The PDK used here is ASAP7 with modified .lib files: the timing, capacitance and power values were changed, while the .lef, .gds and wire RC files are unchanged. All results below are for the modified .lib, and differ from what the original PDK gives.

--- src/rtl/keypad_scanner_pkg.sv ---
// Shared constants, DataOut bit map and debounce state encoding for the keypad scanner.
// No logic here; the key priority encoder is a pure combinational helper.
package keypad_scanner_pkg;

    localparam int NCOL                = 4;
    localparam int NROW                = 4;
    localparam int DEBOUNCE_FRAMES_DEF = 3;

    localparam int READY_BIT   = 31;
    localparam int OVERRUN_BIT = 30;
    localparam int HELD_BIT    = 29;

    typedef enum logic [1:0] {
        RELEASED   = 2'd0,
        PRESS_DB   = 2'd1,
        HELD       = 2'd2,
        RELEASE_DB = 2'd3
    } kp_state_t;

    // Returns {found, index} of the lowest-indexed pressed key (index = row*NCOL + col).
    function automatic logic [4:0] first_key(input logic [NROW*NCOL-1:0] keys);
        logic [4:0] result;
        result = '0;
        for (int i = NROW*NCOL-1; i >= 0; i--) begin
            if (keys[i]) begin
                result = {1'b1, 4'(i)};
            end
        end
        return result;
    endfunction

endpackage

--- src/rtl/keypad_debouncer.sv ---
// Frame-level debounce FSM: accepts a press/release after DEBOUNCE_FRAMES identical frames.
// latch is combinational on the accepting frame_valid cycle; state advances only on frame_valid.
module keypad_debouncer
    import keypad_scanner_pkg::*;
#(
    parameter int DEBOUNCE_FRAMES = DEBOUNCE_FRAMES_DEF
) (
    input  logic       clk,
    input  logic       reset,
    input  logic       frame_valid,
    input  logic       pressed,
    input  logic [3:0] code,
    output logic       latch,
    output logic [3:0] code_out,
    output logic       held
);

    localparam int CW = $clog2(DEBOUNCE_FRAMES + 1);

    kp_state_t      r_state;
    logic [CW-1:0]  r_count;
    logic [3:0]     r_cand;
    logic           r_held;

    logic [CW-1:0]  w_count_inc;
    logic           w_at_limit;
    logic           w_latch;

    assign w_count_inc = r_count + CW'(1);
    assign w_at_limit  = (w_count_inc >= CW'(DEBOUNCE_FRAMES));

    // A single-frame debounce accepts straight out of RELEASED.
    assign w_latch = frame_valid && pressed &&
                     ((r_state == PRESS_DB && code == r_cand && w_at_limit) ||
                      (r_state == RELEASED && DEBOUNCE_FRAMES <= 1));

    assign latch    = w_latch;
    assign code_out = code;
    assign held     = r_held;

    always_ff @(posedge clk) begin
        if (reset) begin
            r_state <= RELEASED;
            r_count <= '0;
            r_cand  <= '0;
            r_held  <= 1'b0;
        end else if (frame_valid) begin
            unique case (r_state)
                RELEASED: begin
                    if (pressed) begin
                        r_cand <= code;
                        if (w_latch) begin
                            r_state <= HELD;
                            r_count <= '0;
                            r_held  <= 1'b1;
                        end else begin
                            r_state <= PRESS_DB;
                            r_count <= CW'(1);
                        end
                    end
                end
                PRESS_DB: begin
                    if (!pressed) begin
                        r_state <= RELEASED;
                        r_count <= '0;
                    end else if (code != r_cand) begin
                        r_cand  <= code;
                        r_count <= CW'(1);
                    end else if (w_latch) begin
                        r_state <= HELD;
                        r_count <= '0;
                        r_held  <= 1'b1;
                    end else begin
                        r_count <= w_count_inc;
                    end
                end
                HELD: begin
                    // Any pressed frame keeps the key held; there is no auto-repeat.
                    if (!pressed) begin
                        if (DEBOUNCE_FRAMES <= 1) begin
                            r_state <= RELEASED;
                            r_count <= '0;
                            r_held  <= 1'b0;
                        end else begin
                            r_state <= RELEASE_DB;
                            r_count <= CW'(1);
                        end
                    end
                end
                RELEASE_DB: begin
                    if (pressed) begin
                        r_state <= HELD;
                        r_count <= '0;
                    end else if (w_at_limit) begin
                        r_state <= RELEASED;
                        r_count <= '0;
                        r_held  <= 1'b0;
                    end else begin
                        r_count <= w_count_inc;
                    end
                end
                default: begin
                    r_state <= RELEASED;
                    r_count <= '0;
                    r_held  <= 1'b0;
                end
            endcase
        end
    end

endmodule

--- src/rtl/keypad_scanner.sv ---
// 4x4 keypad scanner: column drive, row synchronizer, frame capture and CPU-visible status word.
// Ready/code appear one cycle after the accepting frame end; RE clears Ready/Overrun next cycle.
module keypad_scanner
    import keypad_scanner_pkg::*;
#(
    parameter int DEBOUNCE_FRAMES = DEBOUNCE_FRAMES_DEF
) (
    input  logic        clk,
    input  logic        reset,
    input  logic        Call,
    input  logic        RE,
    input  logic [3:0]  rows,
    output logic [3:0]  colsel,
    output logic [31:0] DataOut,
    output logic        IRQ
);

    logic [3:0]            r_rows_meta;
    logic [3:0]            r_rows_sync;
    logic [1:0]            r_col;
    logic [3:0]            r_colsel;
    logic [NROW*NCOL-1:0]  r_keys;
    logic [3:0]            r_code;
    logic                  r_ready;
    logic                  r_overrun;

    logic [NROW*NCOL-1:0]  w_keys;
    logic                  w_frame_valid;
    logic [4:0]            w_first;
    logic                  w_latch;
    logic [3:0]            w_code_out;
    logic                  w_held;

    always_ff @(posedge clk) begin
        if (reset) begin
            r_rows_meta <= 4'hF;
            r_rows_sync <= 4'hF;
        end else begin
            r_rows_meta <= rows;
            r_rows_sync <= r_rows_meta;
        end
    end

    // Rows are active-low: a low row while this column is driven means that key is down.
    always_ff @(posedge clk) begin
        if (reset) begin
            r_col    <= 2'd0;
            r_colsel <= 4'b1110;
            r_keys   <= '0;
        end else if (Call) begin
            for (int r = 0; r < NROW; r++) begin
                r_keys[r*NCOL + int'(r_col)] <= ~r_rows_sync[r];
            end
            r_col    <= r_col + 2'd1;
            r_colsel <= {r_colsel[2:0], r_colsel[3]};
        end
    end

    // The last column's samples are merged in directly so the frame is evaluated on its own Call.
    always_comb begin
        w_keys = r_keys;
        for (int r = 0; r < NROW; r++) begin
            w_keys[r*NCOL + NCOL - 1] = ~r_rows_sync[r];
        end
    end

    assign w_frame_valid = Call && (r_col == 2'(NCOL - 1));
    assign w_first       = first_key(w_keys);

    keypad_debouncer #(
        .DEBOUNCE_FRAMES (DEBOUNCE_FRAMES)
    ) u_debouncer (
        .clk         (clk),
        .reset       (reset),
        .frame_valid (w_frame_valid),
        .pressed     (w_first[4]),
        .code        (w_first[3:0]),
        .latch       (w_latch),
        .code_out    (w_code_out),
        .held        (w_held)
    );

    // Overrun only exists alongside Ready, so it is set exactly when an unread code is replaced.
    always_ff @(posedge clk) begin
        if (reset) begin
            r_code    <= 4'd0;
            r_ready   <= 1'b0;
            r_overrun <= 1'b0;
        end else if (w_latch) begin
            r_code    <= w_code_out;
            r_ready   <= 1'b1;
            r_overrun <= r_ready && !RE;
        end else if (RE) begin
            r_ready   <= 1'b0;
            r_overrun <= 1'b0;
        end
    end

    always_comb begin
        DataOut              = '0;
        DataOut[READY_BIT]   = r_ready;
        DataOut[OVERRUN_BIT] = r_overrun;
        DataOut[HELD_BIT]    = w_held;
        DataOut[3:0]         = r_code;
    end

    assign colsel = r_colsel;
    assign IRQ    = r_ready;

endmodule

--- config.mk ---
export PLATFORM = asap7
export DESIGN_NAME = keypad_scanner
export DESIGN_NICKNAME = d
export VERILOG_FILES = /design/src/rtl/keypad_scanner_pkg.sv /design/src/rtl/keypad_debouncer.sv /design/src/rtl/keypad_scanner.sv
export SDC_FILE = /design/constraint.sdc
export NUM_CORES = 1
export LEC_CHECK = 0
export BUFFER_PORTS_ARGS = -buffer_cell BUFx4_ASAP7_75t_R
export CORE_MARGIN = 2
export CORE_UTILIZATION = 57
export CORNER = TC
export DETAILED_ROUTE_END_ITERATION = 10
export GPL_TIMING_DRIVEN = 1
export MAX_ROUTING_LAYER = M5
export PLACE_DENSITY = 0.81
export SYNTH_ARGS = -nofsm -noshare
export SYNTH_HDL_FRONTEND = slang
export SYNTH_SLANG_ARGS = --single-unit
export TC_NLDM_LIB_FILES = /design/modified/asap7sc7p5t_AO_RVT_TT_nldm_211120.lib /design/modified/asap7sc7p5t_INVBUF_RVT_TT_nldm_220122.lib /design/modified/asap7sc7p5t_OA_RVT_TT_nldm_211120.lib /design/modified/asap7sc7p5t_SIMPLE_RVT_TT_nldm_211120.lib /design/modified/asap7sc7p5t_SEQ_RVT_TT_nldm_220123.lib
--- constraint.sdc ---
# times in ps, capacitances in fF
create_clock -name clk -period 390 [get_ports clk]
set_input_delay 58.5 -clock clk [delete_from_list [all_inputs] [get_ports clk]]
set_output_delay 58.5 -clock clk [all_outputs]
set_load 2 [all_outputs]
--- asap7_excerpts/config.mk ---
# Excerpt of asap7/config.mk
# The design's config.mk overrides what is set with ?=.
export DONT_USE_CELLS          = *x1p*_ASAP7* *xp*_ASAP7*
export DONT_USE_CELLS          += SDF* ICG*
export MIN_ROUTING_LAYER       ?= M2
export MIN_CLK_ROUTING_LAYER   ?= M4
export MAX_ROUTING_LAYER       ?= M7
--- asap7_excerpts/tech.lef ---
# Excerpt of asap7/lef/asap7_tech_1x_201209.lef
LAYER M2
  TYPE ROUTING ;
  DIRECTION HORIZONTAL ;
  WIDTH 0.018 ;
  PITCH 0.045 0.036 ;
END M2
LAYER M3
  TYPE ROUTING ;
  DIRECTION VERTICAL ;
  PITCH 0.036 ;
  WIDTH 0.018 ;
END M3
LAYER M4
  TYPE ROUTING ;
  DIRECTION HORIZONTAL ;
  PITCH 0.048 ;
  WIDTH 0.024 ;
END M4
LAYER M5
  TYPE ROUTING ;
  DIRECTION VERTICAL ;
  PITCH 0.048 ;
  WIDTH 0.024 ;
END M5
LAYER M6
  TYPE ROUTING ;
  DIRECTION HORIZONTAL ;
  PITCH 0.064 ;
  WIDTH 0.032 ;
END M6
LAYER M7
  TYPE ROUTING ;
  DIRECTION VERTICAL ;
  PITCH 0.064 ;
  WIDTH 0.032 ;
  TYPE ROUTING ;
  DIRECTION VERTICAL ;
END M7
# Excerpt of asap7/lef/asap7sc7p5t_28_R_1x_220121a.lef
SITE asap7sc7p5t
  CLASS CORE ;
  SIZE 0.054 BY 0.270 ;
END asap7sc7p5t
--- asap7_excerpts/setRC.tcl ---
# Excerpt of asap7/setRC.tcl
# Resistance in kohm and capacitance in fF, per um of wire. Final timing uses extracted values instead.
set_layer_rc -layer M2 -resistance 4.62311E-02 -capacitance 1.84542E-01
set_layer_rc -layer M3 -resistance 3.63251E-02 -capacitance 1.53955E-01
set_layer_rc -layer M4 -resistance 2.03083E-02 -capacitance 1.89434E-01
set_layer_rc -layer M5 -resistance 1.93005E-02 -capacitance 1.71593E-01
set_layer_rc -layer M6 -resistance 1.18619E-02 -capacitance 1.76146E-01
set_layer_rc -layer M7 -resistance 1.25311E-02 -capacitance 1.47030E-01
set_wire_rc -signal -resistance 3.23151E-02 -capacitance 1.73323E-01
set_wire_rc -clock -resistance 5.13971E-02 -capacitance 1.44549E-01
--- asap7_excerpts/modified/cells.lib ---
/* modified .lib: these are not the original PDK's values */
/* Excerpt of the modified library that the flow read. Cells: for some kinds of gate, the type with
   the most instances after synthesis of run 1. It also covers part of the worst setup path after
   synthesis of run 1. Delay tables are given for some arcs of that path, cut to the rows and
   columns near its slews and loads. Further tables are examples, with their first few index points
   only. Units and nominal conditions, the same in each file, are given once. Everything else is
   left out. */
/* /design/modified/asap7sc7p5t_AO_RVT_TT_nldm_211120.lib (modified) */
library (asap7sc7p5t_AO_RVT_TT_nldm_211120) {
  delay_model : table_lookup;
  capacitive_load_unit (1,ff);
  leakage_power_unit : "1pW";
  time_unit : "1ps";
  voltage_unit : "1V";
  nom_voltage : 0.7;
  lu_table_template (delay_template_7x7_x1) {
    variable_1 : input_net_transition;
    variable_2 : total_output_net_capacitance;
  }
  cell (AO21x1_ASAP7_75t_R) {
    area : 0.08748;
    leakage_power () {
      value : 184.426;
    }
    pin (Y) {
      direction : output;
      function : "(A1 * A2) + (B)";
      timing () {
        related_pin : "A1";
        timing_sense : positive_unate;
        timing_type : combinational;
        cell_rise (delay_template_7x7_x1) {
          index_1 ("5, 10");
          index_2 ("0.72, 1.44");
          values ( \
            "20.8673, 24.9631", \
            "22.2539, 26.3476" \
          );
        }
      }
    }
    pin (A1) {
      direction : input;
      capacitance : 0.611627;
    }
    pin (A2) {
      direction : input;
      capacitance : 0.627022;
    }
    pin (B) {
      direction : input;
      capacitance : 0.627811;
    }
  }
}
/* /design/modified/asap7sc7p5t_INVBUF_RVT_TT_nldm_220122.lib (modified) */
library (asap7sc7p5t_INVBUF_RVT_TT_nldm_211120) {
  lu_table_template (delay_template_7x7_x1) {
    variable_1 : input_net_transition;
    variable_2 : total_output_net_capacitance;
  }
  cell (BUFx2_ASAP7_75t_R) {
    area : 0.0729;
    leakage_power () {
      value : 167.804;
    }
    pin (Y) {
      direction : output;
      function : "A";
      timing () {
        related_pin : "A";
        timing_sense : positive_unate;
        timing_type : combinational;
        cell_rise (delay_template_7x7_x1) {
          index_1 ("5, 10, 20");
          index_2 ("1.44, 2.88, 5.76");
          values ( \
            "14.3968, 17.2155, 22.2949", \
            "15.9081, 18.6676, 23.84", \
            "18.6545, 21.4326, 26.4895" \
          );
        }
      }
    }
    pin (A) {
      direction : input;
      capacitance : 0.753333;
    }
  }
  cell (INVx1_ASAP7_75t_R) {
    area : 0.04374;
    leakage_power () {
      value : 64.9717;
    }
    pin (Y) {
      direction : output;
      function : "!A";
      timing () {
        related_pin : "A";
        timing_sense : negative_unate;
        timing_type : combinational;
        cell_rise (delay_template_7x7_x1) {
          index_1 ("5, 10, 20");
          index_2 ("0.72, 1.44, 2.88");
          values ( \
            "6.28551, 8.95554, 14.1737", \
            "7.91642, 10.5705, 15.7547", \
            "10.5498, 13.8944, 19.2598" \
          );
        }
      }
    }
    pin (A) {
      direction : input;
      capacitance : 0.663323;
    }
  }
}
/* /design/modified/asap7sc7p5t_OA_RVT_TT_nldm_211120.lib (modified) */
library (asap7sc7p5t_OA_RVT_TT_nldm_211120) {
  lu_table_template (delay_template_7x7_x1) {
    variable_1 : input_net_transition;
    variable_2 : total_output_net_capacitance;
  }
  power_lut_template (power_template_7x7_x1) {
    variable_1 : input_transition_time;
    variable_2 : total_output_net_capacitance;
  }
  cell (OA211x2_ASAP7_75t_R) {
    area : 0.11664;
    leakage_power () {
      value : 256.683;
    }
    pin (Y) {
      direction : output;
      function : "(A1 * B * C) + (A2 * B * C)";
      timing () {
        related_pin : "A2";
        timing_sense : positive_unate;
        timing_type : combinational;
        cell_rise (delay_template_7x7_x1) {
          index_1 ("10, 20, 40");
          index_2 ("1.44, 2.88");
          values ( \
            "25.0575, 28.9057", \
            "27.8913, 31.7683", \
            "33.1156, 36.9407" \
          );
        }
      }
      internal_power () {
        related_pin : "C";
        when : "(!A1 * A2 * B)";
        rise_power (power_template_7x7_x1) {
          index_1 ("5, 10, 20");
          index_2 ("1.44, 2.88, 5.76");
          values ( \
            "0.224415, 0.231786, 0.241204", \
            "0.222064, 0.229602, 0.239667", \
            "0.22039, 0.22735, 0.236809" \
          );
        }
      }
    }
    pin (A1) {
      direction : input;
      capacitance : 0.541782;
    }
    pin (A2) {
      direction : input;
      capacitance : 0.573768;
    }
    pin (B) {
      direction : input;
      capacitance : 0.437131;
    }
    pin (C) {
      direction : input;
      capacitance : 0.448944;
    }
  }
}
/* /design/modified/asap7sc7p5t_SIMPLE_RVT_TT_nldm_211120.lib (modified) */
library (asap7sc7p5t_SIMPLE_RVT_TT_nldm_211120) {
  lu_table_template (delay_template_7x7_x1) {
    variable_1 : input_net_transition;
    variable_2 : total_output_net_capacitance;
  }
  power_lut_template (power_template_7x7_x1) {
    variable_1 : input_transition_time;
    variable_2 : total_output_net_capacitance;
  }
  cell (AND2x2_ASAP7_75t_R) {
    area : 0.08748;
    leakage_power () {
      value : 259.13;
    }
    pin (Y) {
      direction : output;
      function : "(A * B)";
    }
    pin (A) {
      direction : input;
      capacitance : 0.589658;
    }
    pin (B) {
      direction : input;
      capacitance : 0.642113;
    }
  }
  cell (AND5x1_ASAP7_75t_R) {
    area : 0.11664;
    pin (Y) {
      direction : output;
      function : "(A * B * C * D * E)";
      timing () {
        related_pin : "D";
        timing_sense : positive_unate;
        timing_type : combinational;
        cell_rise (delay_template_7x7_x1) {
          index_1 ("20, 40");
          index_2 ("5.76, 11.52");
          values ( \
            "64.934, 89.1814", \
            "68.1036, 92.348" \
          );
        }
      }
    }
    pin (A) {
      direction : input;
      capacitance : 0.628854;
    }
    pin (B) {
      direction : input;
      capacitance : 0.570548;
    }
    pin (C) {
      direction : input;
      capacitance : 0.569415;
    }
    pin (D) {
      direction : input;
      capacitance : 0.571171;
    }
    pin (E) {
      direction : input;
      capacitance : 0.616129;
    }
  }
  cell (NAND2x1_ASAP7_75t_R) {
    area : 0.08748;
    leakage_power () {
      value : 108.57;
    }
    pin (Y) {
      direction : output;
      function : "(!A) + (!B)";
      timing () {
        related_pin : "A";
        timing_sense : negative_unate;
        timing_type : combinational;
        cell_rise (delay_template_7x7_x1) {
          index_1 ("40, 80");
          index_2 ("0.72, 1.44, 2.88");
          values ( \
            "18.1318, 21.5223, 27.3234", \
            "24.8125, 29.6204, 37.3593" \
          );
        }
      }
      internal_power () {
        related_pin : "B";
        rise_power (power_template_7x7_x1) {
          index_1 ("5, 10, 20");
          index_2 ("0.72, 1.44, 2.88");
          values ( \
            "0.197773, 0.20564, 0.212012", \
            "0.189992, 0.196156, 0.203286", \
            "0.182295, 0.186985, 0.19409" \
          );
        }
      }
    }
    pin (A) {
      direction : input;
      capacitance : 0.92087;
    }
    pin (B) {
      direction : input;
      capacitance : 0.921008;
    }
  }
  cell (NOR2x1_ASAP7_75t_R) {
    area : 0.08748;
    leakage_power () {
      value : 66.4709;
    }
    pin (Y) {
      direction : output;
      function : "(!A * !B)";
      timing () {
        related_pin : "A";
        timing_sense : negative_unate;
        timing_type : combinational;
        cell_rise (delay_template_7x7_x1) {
          index_1 ("5, 10");
          index_2 ("0.72, 1.44");
          values ( \
            "13.5794, 17.6844", \
            "15.7793, 19.9168" \
          );
        }
      }
    }
    pin (A) {
      direction : input;
      capacitance : 0.921251;
    }
    pin (B) {
      direction : input;
      capacitance : 0.935806;
    }
  }
  cell (OR2x2_ASAP7_75t_R) {
    area : 0.08748;
    leakage_power () {
      value : 207.257;
    }
    pin (Y) {
      direction : output;
      function : "(A) + (B)";
    }
    pin (A) {
      direction : input;
      capacitance : 0.679001;
    }
    pin (B) {
      direction : input;
      capacitance : 0.697824;
    }
  }
  cell (OR3x1_ASAP7_75t_R) {
    area : 0.08748;
    pin (Y) {
      direction : output;
      function : "(A) + (B) + (C)";
      timing () {
        related_pin : "C";
        timing_sense : positive_unate;
        timing_type : combinational;
        cell_fall (delay_template_7x7_x1) {
          index_1 ("20, 40, 80");
          index_2 ("2.88, 5.76");
          values ( \
            "56.1383, 70.3467", \
            "61.333, 75.5015", \
            "69.1188, 83.5335" \
          );
        }
      }
    }
    pin (A) {
      direction : input;
      capacitance : 0.792622;
    }
    pin (B) {
      direction : input;
      capacitance : 0.741103;
    }
    pin (C) {
      direction : input;
      capacitance : 0.741486;
    }
  }
  cell (OR3x2_ASAP7_75t_R) {
    area : 0.10206;
    pin (Y) {
      direction : output;
      function : "(A) + (B) + (C)";
      timing () {
        related_pin : "A";
        timing_sense : positive_unate;
        timing_type : combinational;
        cell_rise (delay_template_7x7_x1) {
          index_1 ("20, 40, 80");
          index_2 ("2.88, 5.76, 11.52");
          values ( \
            "32.5971, 40.7956, 56.6983", \
            "39.2228, 47.5645, 63.5373", \
            "48.2128, 56.5986, 72.4984" \
          );
        }
      }
    }
    pin (A) {
      direction : input;
      capacitance : 0.792556;
    }
    pin (B) {
      direction : input;
      capacitance : 0.73849;
    }
    pin (C) {
      direction : input;
      capacitance : 0.77783;
    }
  }
  cell (OR4x2_ASAP7_75t_R) {
    area : 0.11664;
    pin (Y) {
      direction : output;
      function : "(A) + (B) + (C) + (D)";
      timing () {
        related_pin : "A";
        timing_sense : positive_unate;
        timing_type : combinational;
        cell_fall (delay_template_7x7_x1) {
          index_1 ("10, 20, 40");
          index_2 ("2.88, 5.76");
          values ( \
            "63.7273, 73.9238", \
            "66.7542, 76.9798", \
            "74.4518, 84.6353" \
          );
        }
      }
    }
    pin (A) {
      direction : input;
      capacitance : 0.796298;
    }
    pin (B) {
      direction : input;
      capacitance : 0.739113;
    }
    pin (C) {
      direction : input;
      capacitance : 0.734754;
    }
    pin (D) {
      direction : input;
      capacitance : 0.758089;
    }
  }
  cell (TIELOx1_ASAP7_75t_R) {
    area : 0.04374;
    leakage_power () {
      value : 2.78139;
    }
    pin (L) {
      direction : output;
      function : "0";
    }
  }
  cell (XOR2x2_ASAP7_75t_R) {
    area : 0.16038;
    leakage_power () {
      value : 210.58;
    }
    pin (Y) {
      direction : output;
      function : "(A * !B) + (!A * B)";
      timing () {
        related_pin : "A";
        timing_sense : positive_unate;
        timing_type : combinational;
        when : "!B";
        cell_rise (delay_template_7x7_x1) {
          index_1 ("5, 10");
          index_2 ("1.44, 2.88");
          values ( \
            "25.3091, 29.6014", \
            "26.6344, 30.9238" \
          );
        }
      }
    }
    pin (A) {
      direction : input;
      capacitance : 0.920837;
    }
    pin (B) {
      direction : input;
      capacitance : 0.972031;
    }
  }
}
/* /design/modified/asap7sc7p5t_SEQ_RVT_TT_nldm_220123.lib (modified) */
library (asap7sc7p5t_SEQ_RVT_TT_nldm_220123) {
  lu_table_template (delay_template_7x7) {
    variable_1 : input_net_transition;
    variable_2 : total_output_net_capacitance;
  }
  power_lut_template (passive_power_template_7x1) {
    variable_1 : input_transition_time;
  }
  cell (DFFHQNx1_ASAP7_75t_R) {
    area : 0.2916;
    leakage_power () {
      value : 303.253;
    }
    pin (QN) {
      direction : output;
      function : "IQN";
      timing () {
        related_pin : "CLK";
        timing_sense : non_unate;
        timing_type : rising_edge;
        cell_rise (delay_template_7x7) {
          index_1 ("5, 10");
          index_2 ("1.44, 2.88, 5.76");
          values ( \
            "47.6178, 54.9193, 67.1623", \
            "49.2105, 56.5136, 68.7549" \
          );
        }
      }
    }
    pin (CLK) {
      direction : input;
      capacitance : 0.450999;
      internal_power () {
        when : "(!D * !QN)";
        fall_power (passive_power_template_7x1) {
          index_1 ("5, 10");
          values ( \
            "0.608267, 0.604629" \
          );
        }
      }
    }
    pin (D) {
      direction : input;
      capacitance : 0.530881;
    }
    ff (IQN,IQNN) {
      clocked_on : "CLK";
      next_state : "!D";
    }
  }
}
Results with the modified .lib:
# The excerpt's cells in the synthesized netlist of run 1
# cell count total_area_um2
set synth_cells_by_type {}
lappend synth_cells_by_type {DFFHQNx1 41 11.956}
lappend synth_cells_by_type {NAND2x1 34 2.974}
lappend synth_cells_by_type {BUFx2 32 2.333}
lappend synth_cells_by_type {INVx1 31 1.356}
lappend synth_cells_by_type {OA211x2 22 2.566}
lappend synth_cells_by_type {OR2x2 11 0.962}
lappend synth_cells_by_type {AND2x2 10 0.875}
lappend synth_cells_by_type {AO21x1 10 0.875}
lappend synth_cells_by_type {NOR2x1 9 0.787}
lappend synth_cells_by_type {OR3x1 7 0.612}
lappend synth_cells_by_type {XOR2x2 3 0.481}
lappend synth_cells_by_type {AND5x1 2 0.233}
lappend synth_cells_by_type {OR4x2 2 0.233}
lappend synth_cells_by_type {OR3x2 1 0.102}
lappend synth_cells_by_type {TIELOx1 1 0.044}
lappend synth_cells_by_type {{other types (20)} 51 7.028}
lappend synth_cells_by_type {{all cells} 267 33.417}

# Worst setup path after synthesis of run 1, arc by arc
# No wires, ideal clock.
dict set report synth_path_start {
  path_kind {register to register}
  launch_clk_at_ps 0.0
}
# cell pins edge_in_out in_slew_ps fanout output_load_fF arc_delay_ps
set synth_path_arcs {}
lappend synth_path_arcs {DFFHQNx1 CLK->QN rise->rise 0.0 4 3.90 57.6}
lappend synth_path_arcs {NAND2x1 B->Y rise->fall 41.8 3 3.19 20.9}
lappend synth_path_arcs {OR3x1 C->Y fall->fall 25.4 3 2.96 57.9}
lappend synth_path_arcs {OR4x2 A->Y fall->fall 37.1 7 5.60 83.0}
lappend synth_path_arcs {NAND2x1 A->Y fall->rise 44.2 2 1.80 23.9}
lappend synth_path_arcs {OR3x2 A->Y rise->rise 25.7 5 3.25 35.5}
lappend synth_path_arcs {AND5x1 D->Y rise->rise 25.7 1 0.57 44.0}
lappend synth_path_arcs {OA211x2 A2->Y rise->rise 16.5 1 0.53 24.5}
dict set report synth_path_end {
  arrival_ps 347.3
  required_ps 372.1
  path_slack_ps 24.8
}

Results with the modified .lib:
==> reports/metrics.cfg, run 1 <==
[sta]
max_freq_mhz=2630
setup_tns_ps=0
min_period_ps=381
whs_ps=36.7
worstMarginPinSlew_ps=120
setup_viol=0
finalHoldViolCount=0
fin_skew_ps=5.22
max_slew_margin=0.625
rsz0062_at_grt=false
drv_slew=0
period_share=0.976

[worst_hold_path]
hold_path_depth=2
hold-path-endpoint=u_debouncer.r_state[1]
hold_start=reset
hold_path_class=input port to flip-flop

[drt]
wl_m2_um=247
vias_per_cell=6.50
drc=0
wirelength_um=610
drtIter0Drc=48
vias=2282
wl_m3_um=262
detail-route-antenna-nets=0
route.detailed.wl_per_inst_um=1.74
wl_m4_um=76
dr.pass1.iters=3

[floorplanning]
row_count=27
die_area_sq_um=136
initial_core_util=0.606
fp.coreArea_sq_um=55.1
dieWidth_um=11.7
io_pins=45
fp.dieH_um=11.7

[global_routing]
grt_overflow_total=0
grt_max_degree=21
track_usage=0.0722
grt_pass1_vias=2089
grt_pass1_wl_um=991

[logic_synthesis]
ys_warn_count=1
synthesis.instances=267
avgSynthCellArea_sq_um=0.125
async_flop_share=0
ys.flop_type=DFFHQNx1
ys_top_cells_by_area=DFFHQNx1 (36%), NAND2x1 (8.9%), OA211x2 (7.7%), BUFx2 (7.0%), INVx1 (4.1%)
ys_ff_latch=41
netlist.area_leader.share=0.358
syn_area_sq_um=33.4
yosysSeqAreaShare=0.358
synth_largest_area_cell=DFFHQNx1
synth_cell_types=35

[setup_path]
cp-start-kind=flip-flop
crit_required_ps=428
r2r_end=r_code[1]
end_kind=flip-flop
worst_ep_arrival_time_ps=419
path_max_fanout=6
r2r_slack_ps=9
setup.worst_path.class=flip-flop to flip-flop
r2r_cells=7
worstReg2RegStart=r_keys[14]

[clock_tree]
cts.sinks=41
max-clock-path-buffers=2
postCtsHoldBufs=0
cts_root_buf=BUFx2
htreeDepth=2
cts_buffers=5
clock_latency_ps=49
cts_tree=done
clk_pin_slew_ps=34

[final_layout]
layout.cells.non_filler=351
mostFrequentLayoutCell=DFFHQNx1
seq_area_sq_um=12.0
fill_cells=304
final_util=0.676
most-common-layout-cells=DFFHQNx1 (40), NAND2x1 (34), INVx1 (31), TIELOx1 (25), OA211x2 (22)
multi_input_area_sq_um=17.7
diodes=0
fin_nets=304
drive_gt1_frac=0.347
area_growth_pct=11.6

[power_and_ir_drop]
p_per_area_nw_per_um2=7760
p_total_w=0.000289
p_leak_nw=45.7
ir_drop_v=0.00183

[placed_design]
dp_hpwl_um=479
io_buffers=19
gp_congestion=0.603
placed_cells=339

[job]
max_cap_viol_count=0

[outcome]
status=completed

-- worst max-delay path by stage --
| stage | start | end | slack, ps | cells after the start |
|---|---|---|---|---|
| 2_1_floorplan | r_keys[1] | u_debouncer.r_count[1] | 25 | 7 |
| 3_3_place_gp | r_keys[14] | u_debouncer.r_count[1] | 14 | 7 |
| 3_5_place_dp | r_keys[14] | r_code[1] | 8 | 7 |
| 4_1_cts | r_keys[14] | r_code[1] | 6 | 7 |
| 5_1_grt | r_keys[0] | u_debouncer.held | 0.2 | 7 |
| 6_report | r_keys[14] | r_code[1] | 9 | 7 |
-- report_power, final --
| part | total [W] | switching (W) | internal (W) |
|---|---|---|---|
| registers | 0.000142 | 0.00000519 | 0.000137 |
| clock network | 0.0000691 | 0.0000448 | 0.0000243 |
| logic | 0.0000784 | 0.0000419 | 0.0000364 |
| total | 0.000289 | 0.0000919 | 0.000197 |
-- flip-flops by register name, summed over array words and instances, names as in the netlist, 2 cells and up --
signal               count
colsel                   4
r_code                   4
r_col                    2
r_keys                  12
r_rows_meta              4
r_rows_sync              4
u_debouncer.r_cand       4
u_debouncer.r_count      2
u_debouncer.r_state      2
-- per-stage QoR --
step	area, sq um	worst slack [ps]
after floorplan	34.5	24.8
after global placement	36.3	13.6
after detailed placement	36.3	8.28
after CTS	36.9	5.88
after global routing	37.3	0.184
final	37.3	9.20
-- cell usage after synthesis, types with 2 or more instances --
cell type and number:
DFFHQNx1 41, NAND2x1 34, BUFx2 32, INVx1 31
OA211x2 22, OR2x2 11, AND2x2 10, AO21x1 10
AND3x1 9, NOR2x1 9, AOI21x1 7, OR3x1 7
AND4x1 6, AO31x2 4, AOI221x1 3, OA21x2 3
OAI21x1 3, OR5x1 3, XOR2x2 3, AND5x1 2
AO211x2 2, OR4x2 2
-- cell type report --
cell class | count | area share
clock buffer | 6 | 0.0129
clock inverter | 2 | 0.00469
inverter | 31 | 0.0364
multi-input combinational | 162 | 0.476
sequential | 41 | 0.321
tap | 54 | 0.0422
tie | 25 | 0.0293
timing repair buffer | 30 | 0.0778
-- critical path, cell delays in order, from the launching register on --
cell and delay, ps:
DFFHQNx1 61, INVx1 15, OR4x1 68, OR4x2 89
NAND2x1 25, OR3x2 38, OR4x2 41, OA211x2 29
-- logic make-up (layout without fill, tap and decap cells) --
family          Yosys count  count (layout)  synth area share
simple gates             99              99             0.280
xor+xnor                  4               4            0.0192
compound gates           59              59             0.231
buf+inv                  63              69             0.110
other cells               1              25           0.00131
flops                    41              41             0.358
-- routing by layer --
layer / global-route usage / part of all wire / up-vias
M7: - / 0 / -
M6: - / 0 / 0
M5: 0.0172 / 0.038 / 0
M4: 0.0314 / 0.12 / 22
M3: 0.0974 / 0.43 / 126
M2: 0.126 / 0.40 / 1209
M1: - / - / 925
-- repair_timing --
action / in CTS / in global routing
setup buffers: 0 / 4
endpoints found under the setup margin: 0 / 11
resized for setup: 0 / 1
Power figures use the tool's default switching activity.
==> run 2: changes to the inputs <==
--- a/config.mk
+++ b/config.mk
@@ -5,6 +5,7 @@
 export SDC_FILE = /design/constraint.sdc
 export NUM_CORES = 1
 export LEC_CHECK = 0
+export ABC_AREA = 1
 export BUFFER_PORTS_ARGS = -buffer_cell BUFx4_ASAP7_75t_R
 export CORE_MARGIN = 2
 export CORE_UTILIZATION = 57
==> constraint.sdc (replaced) <==
# times in ps, capacitances in fF
create_clock -name clk -period 430 [get_ports clk]
set_input_delay 64.5 -clock clk [delete_from_list [all_inputs] [get_ports clk]]
set_output_delay 64.5 -clock clk [all_outputs]
set_load 2 [all_outputs]
Results with the modified .lib:
==> reports/metrics.cfg, run 2 <==
[final_layout]
area_growth_pct=8.90
design_area_sq_um=37.5  ; +0.51%
top_register=r_keys
fin_nets=344  ; +13%
layout.cells.non_filler=393  ; +12%
drive_gt1_frac=0.211  ; -0.136
diodes=0  ; unchanged
largest_reg_flops=12  ; unchanged
most-common-layout-cells=INVx1 (66), NAND2x1 (59), AO21x1 (45), DFFHQNx1 (41), TIELOx1 (25)
mostFrequentLayoutCell=INVx1

[sta]
max_slew_margin=0.562  ; -0.0638
max_freq_mhz=2650  ; +0.93%
period_share=0.877  ; -0.0990
setup_tns_ps=0  ; unchanged
rsz0062_at_grt=false
drv_slew=0  ; unchanged
min_period_ps=377  ; -3.53 ps
fin_skew_ps=4.82  ; -0.404 ps
setup_viol=0  ; unchanged
worstMarginPinSlew_ps=140  ; +20.4 ps
finalHoldViolCount=0  ; unchanged

[setup_path]
end_kind=flip-flop
r2r_end=u_debouncer.held
worst_ep_arrival_time_ps=414  ; -5 ps
crit_required_ps=466  ; +39 ps
setup.worst_path.end=u_debouncer.held
r2r_cells=18  ; +11
cp-start-kind=flip-flop
worstReg2RegStart=r_keys[0]
critPathLaunch=r_keys[0]
r2r_slack_ps=53  ; +44 ps
setup.worst_path.class=flip-flop to flip-flop
path_max_fanout=7  ; +1

[logic_synthesis]
synthesis.instances=317  ; +19%
async_flop_share=0  ; unchanged
netlist.area_leader.share=0.347  ; -0.0103
syn_area_sq_um=34.4  ; +3.0%
ys_warn_count=1  ; unchanged
ys_top_cells_by_count=INVx1 (66), NAND2x1 (59), AO21x1 (45)
ys_top_cells_by_area=DFFHQNx1 (35%), NAND2x1 (15%), AO21x1 (11%), INVx1 (8.4%), BUFx2 (6.6%)
ys.flop_type=DFFHQNx1
avgSynthCellArea_sq_um=0.109  ; -13%
synth_largest_area_cell=DFFHQNx1
ys_ff_latch=41  ; unchanged
synth_cell_types=24  ; -31%
yosysMostFrequentCell=INVx1
yosysSeqAreaShare=0.347  ; -0.0103

[drt]
detail-route-antenna-nets=0  ; unchanged
drc=0  ; unchanged
wirelength_um=545  ; -11%
drtIter0Drc=20  ; -58%
dr.pass1.iters=4  ; +1
vias=2173  ; -4.8%
vias_per_cell=5.53  ; -15%
route.detailed.wl_per_inst_um=1.39  ; -20%

[power_and_ir_drop]
p_per_area_nw_per_um2=6840  ; -12%
p_leak_nw=42.2  ; -7.6%
ir_drop_v=0.00177  ; -3.7%

[global_routing]
grt_max_degree=27  ; +29%
grt_overflow_total=0  ; unchanged
track_usage=0.0663  ; -0.00585
grt_pass1_vias=2097  ; +0.38%
grt_pass1_wl_um=918  ; -7.4%

[floorplanning]
fp.dieH_um=11.8  ; +0.97%
io_pins=45  ; unchanged
fp.coreArea_sq_um=58.0  ; +5.2%
initial_core_util=0.594  ; -0.0128
dieWidth_um=11.8  ; +0.97%
row_count=28  ; +3.7%
die_area_sq_um=139  ; +1.9%

[clock_tree]
cts.sinks=41  ; unchanged
cts_setup_buffers=0  ; unchanged
cts_root_buf=BUFx2
clock_latency_ps=48  ; about the same
max-clock-path-buffers=2  ; unchanged
htreeDepth=2  ; unchanged
post_cts_resized=0  ; unchanged
postCtsHoldBufs=0  ; unchanged
clk_pin_slew_ps=32  ; -2 ps
cts_tree=done
cts_buffers=5  ; unchanged

[placed_design]
placed_cells=385  ; +14%
io_buffers=19  ; unchanged
placed_area_sq_um=36.8  ; +1.4%
gp_congestion=0.566  ; -6.1%
dp_hpwl_um=446  ; -6.8%

[outcome]
status=completed

[worst_hold_path]
hold_path_class=flip-flop to flip-flop

[job]
max_cap_viol_count=0  ; unchanged

## run 2: cell types whose count changed in the layout (fill, tap and decap cells not counted), sizes merged, moves of 6 or more
cell | previous run | this run
NAND2 | 34 | 70
OR2 | 11 | 5
AND4 | 7 | 0
AO21 | 11 | 45
AND3 | 9 | 1
OAI21 | 3 | 11
AND2 | 10 | 0
OA211 | 22 | 4
AOI21 | 7 | 0
INV | 33 | 83
BUF | 36 | 26
## run 2: critical path: stages (launching register included)
cell      delay (ps)
DFFHQNx1          74
NAND2x2           23
NOR2x2            24
NAND2x2           16
INVx2              9
NAND2x2           11
XOR2x1            28
OAI21x1           12
AO21x1            28
INVx1              9
NAND2x1            9
INVx2             12
NAND3x2           15
INVx2             12
NAND2x2           17
NAND2x1           15
NAND2x1            8
AO21x1            33
INVx2              8
## run 2: report_power, final
group / switching [W] / internal (W)
logic: 0.0000358 / 0.0000244
clock network: 0.0000380 / 0.0000287
registers: 0.00000472 / 0.000124
total: 0.0000786 / 0.000178
## run 2: final cells by class
cell class / instances / area [sq um]
Inverter: 82 / 3.86
Tie cell: 25 / 1.09
Clock buffer: 7 / 0.598
Tap cell: 56 / 1.63
Fill cell: 337 / 20.5
Timing Repair Buffer: 19 / 1.94
Clock inverter: 1 / 0.102
Multi-Input combinational cell: 162 / 16.3
Sequential cell: 41 / 12.0
## run 2: through the flow
step	util	worst slack [ps]	hold WS, ps	total power (W)
finish	0.646	52.7	39.3	0.000256
global route	0.646	35.0	40.7	0.000265
CTS	0.646	51.0	39.5	0.000257
detailed placement	0.634	56.8	40.7	0.000194
global placement	0.634	60.5	40.5	0.000194
floorplan	-	74.2	40.4	0.000191
## run 2: worst min path at each step
stage	end	from	cells past startpoint	slack, ps
3_3_place_gp	r_rows_sync[1]	r_rows_meta[1]	1	40
2_1_floorplan	r_rows_sync[0]	r_rows_meta[0]	1	40
5_1_grt	r_rows_sync[0]	r_rows_meta[0]	1	41
6_report	r_rows_sync[2]	r_rows_meta[2]	1	39
4_1_cts	r_rows_sync[0]	r_rows_meta[0]	1	39
3_5_place_dp	r_rows_sync[0]	r_rows_meta[0]	1	41
## run 2: cells by family after synthesis
kind of cell           share of synthesized area
flip-flops                                 0.347
XOR/XNOR                                  0.0148
buffers and inverters                      0.178
other                                    0.00127
AO/OA/AOI/OAI                              0.175
AND/OR/NAND/NOR                            0.284
## run 2: metal layers
metal	global-route usage	vias to the layer above	wire length, um
M4	0.0267	32	59
M5	0.0254	0	40
M2	0.107	1114	208
M3	0.0918	102	237
M7	-	-	0
M6	-	0	0
M1	-	925	-
==> run 3: changes to the inputs <==
--- a/config.mk
+++ b/config.mk
@@ -6,7 +6,7 @@
 export NUM_CORES = 1
 export LEC_CHECK = 0
 export ABC_AREA = 1
-export BUFFER_PORTS_ARGS = -buffer_cell BUFx4_ASAP7_75t_R
+export BUFFER_PORTS_ARGS = -buffer_cell BUFx2_ASAP7_75t_R
 export CORE_MARGIN = 2
 export CORE_UTILIZATION = 57
 export CORNER = TC
Results with the modified .lib:
==> reports/metrics.cfg, run 3 (synthesis results as in run 2) <==
[clock_tree]
htreeDepth=2  ; unchanged
cts_buffers=5  ; unchanged
clk_pin_slew_ps=34  ; +2 ps
cts_tree=done
cts.sinks=41  ; unchanged
cts_root_buf=BUFx2
cts_setup_buffers=0  ; unchanged
postCtsHoldBufs=0  ; unchanged
post_cts_resized=0  ; unchanged
clock_latency_ps=48  ; about the same
max-clock-path-buffers=2  ; unchanged

[final_layout]
top_register=r_keys
area_growth_pct=7.20
fin_nets=344  ; unchanged
mostFrequentLayoutCell=INVx1
largest_reg_flops=12  ; unchanged
drive_gt1_frac=0.211  ; unchanged
diodes=0  ; unchanged
most-common-layout-cells=INVx1 (66), NAND2x1 (59), AO21x1 (45), DFFHQNx1 (41), TIELOx1 (25)

[placed_design]
gp_congestion=0.561  ; -0.92%
dp_hpwl_um=453  ; +1.4%
pre_cts_slack_ps=54.7  ; -2.10 ps
io_buffers=19  ; unchanged

[drt]
route.detailed.wl_per_inst_um=1.41  ; +1.8%
wl_m3_um=252  ; +6.3%
vias=2189  ; +0.74%
detail-route-antenna-nets=0  ; unchanged
wl_m4_um=51  ; -14%
drtIter0Drc=16  ; -20%
dr.pass1.iters=2  ; -2
wl_m2_um=223  ; +7.2%
drc=0  ; unchanged
wirelength_um=555  ; +1.8%
vias_per_cell=5.57  ; +0.74%

[sta]
layout_setup_ws_ps=51.0  ; -1.74 ps
setup_viol=0  ; unchanged
setup_tns_ps=0  ; unchanged
max_freq_mhz=2640  ; -0.46%
finalHoldViolCount=0  ; unchanged
max_slew_margin=0.554  ; -0.00750
whs_ps=36.7  ; -2.59 ps
fin_skew_ps=4.42  ; -0.394 ps
min_period_ps=379  ; +1.74 ps
worstMarginPinSlew_ps=143  ; +2.40 ps
drv_slew=0  ; unchanged
period_share=0.881  ; +0.00404
rsz0062_at_grt=false

[floorplanning]
initial_core_util=0.594  ; unchanged
die_area_sq_um=139  ; unchanged
row_count=28  ; unchanged
dieWidth_um=11.8  ; unchanged
fp.coreArea_sq_um=58.0  ; unchanged
io_pins=45  ; unchanged
fp.dieH_um=11.8  ; unchanged

[worst_hold_path]
hold_path_class=flip-flop to flip-flop

[setup_path]
critPathMaxStageDelay_ps=74  ; about the same
end_kind=flip-flop
cp-start-kind=flip-flop
path_max_fanout=7  ; unchanged
crit_path_cell_trace=NAND2x2 -> NOR2x2 -> NAND2x2 -> INVx2 -> NAND2x2 -> XOR2x1 -> OAI21x1 -> AO21x1 -> INVx1 -> NAND2x1 -> INVx2 -> NAND3x2 -> INVx2 -> NAND2x2 -> NAND2x1 -> NAND2x1 -> AO21x1 -> INVx2
worst_ep_arrival_time_ps=417  ; +3 ps
cpMaxStageDelayCell=DFFHQNx1
setup.worst_path.class=flip-flop to flip-flop
crit_required_ps=468  ; +2 ps

[outcome]
status=completed

[power_and_ir_drop]
p_per_area_nw_per_um2=6820  ; -0.24%
ir_drop_v=0.00177  ; +0.26%
p_leak_nw=40.4  ; -4.3%

[global_routing]
grt_pass1_vias=2107  ; +0.48%
track_usage=0.0656  ; -0.000698
grt_max_degree=27  ; unchanged
grt_pass1_wl_um=909  ; -0.98%
grt_overflow_total=0  ; unchanged

[job]
max_cap_viol_count=0  ; unchanged

[run 3: cell types whose count changed in the layout (fill, tap and decap cells not counted), sizes merged]
cell,previous run,this run
BUF,26,25
INV,83,84
[run 3: final timing paths]
check                 startpoint  slack, ps          endpoint  depth (start not counted)
hold / removal    r_rows_meta[3]         37    r_rows_sync[3]                          1
hold reg to reg   r_rows_meta[3]         37    r_rows_sync[3]                          1
setup reg to reg       r_keys[0]         51  u_debouncer.held                         18
setup / recovery       r_keys[0]         51  u_debouncer.held                         18
[run 3: worst max-delay path: cells and delay by family (launching register included)]
family                 cells  cell delay (ps)
flip-flops                 1               74
XOR/XNOR                   1               29
AO/OA/AOI/OAI              3               75
buffers and inverters      5               50
AND/OR/NAND/NOR            9              138
[run 3: routing by layer]
metal	share of wire	GRT usage	vias to the layer above
M5	0.050	0.0185	0
M1	-	-	924
M3	0.45	0.0982	93
M2	0.40	0.106	1141
M6	0	-	0
M7	0	-	-
M4	0.092	0.0235	31
[run 3: where the power goes]
part | switching (W) | internal (W)
clock network | 0.0000409 | 0.0000225
logic | 0.0000360 | 0.0000230
registers | 0.00000474 | 0.000124
total | 0.0000817 | 0.000170
[run 3: final cells by class]
type | instances | area [sq um]
clock buffers | 6 | 0.481
fillers | 343 | 21.1
multi-input cells | 162 | 16.3
inverters | 82 | 3.86
repair buffers | 19 | 1.39
flip-flops and latches | 41 | 12.0
tie cells | 25 | 1.09
clock inverters | 2 | 0.190
well taps | 56 | 1.63
[run 3: through the flow]
step,std cells,total power [W],util,instance area [sq um]
floorplan,341,0.000191,-,35.5
global placement,385,0.000193,0.625,36.2
detailed placement,385,0.000193,0.625,36.2
CTS,393,0.000252,0.636,36.9
global route,393,0.000259,0.636,36.9
finish,393,0.000252,0.636,36.9
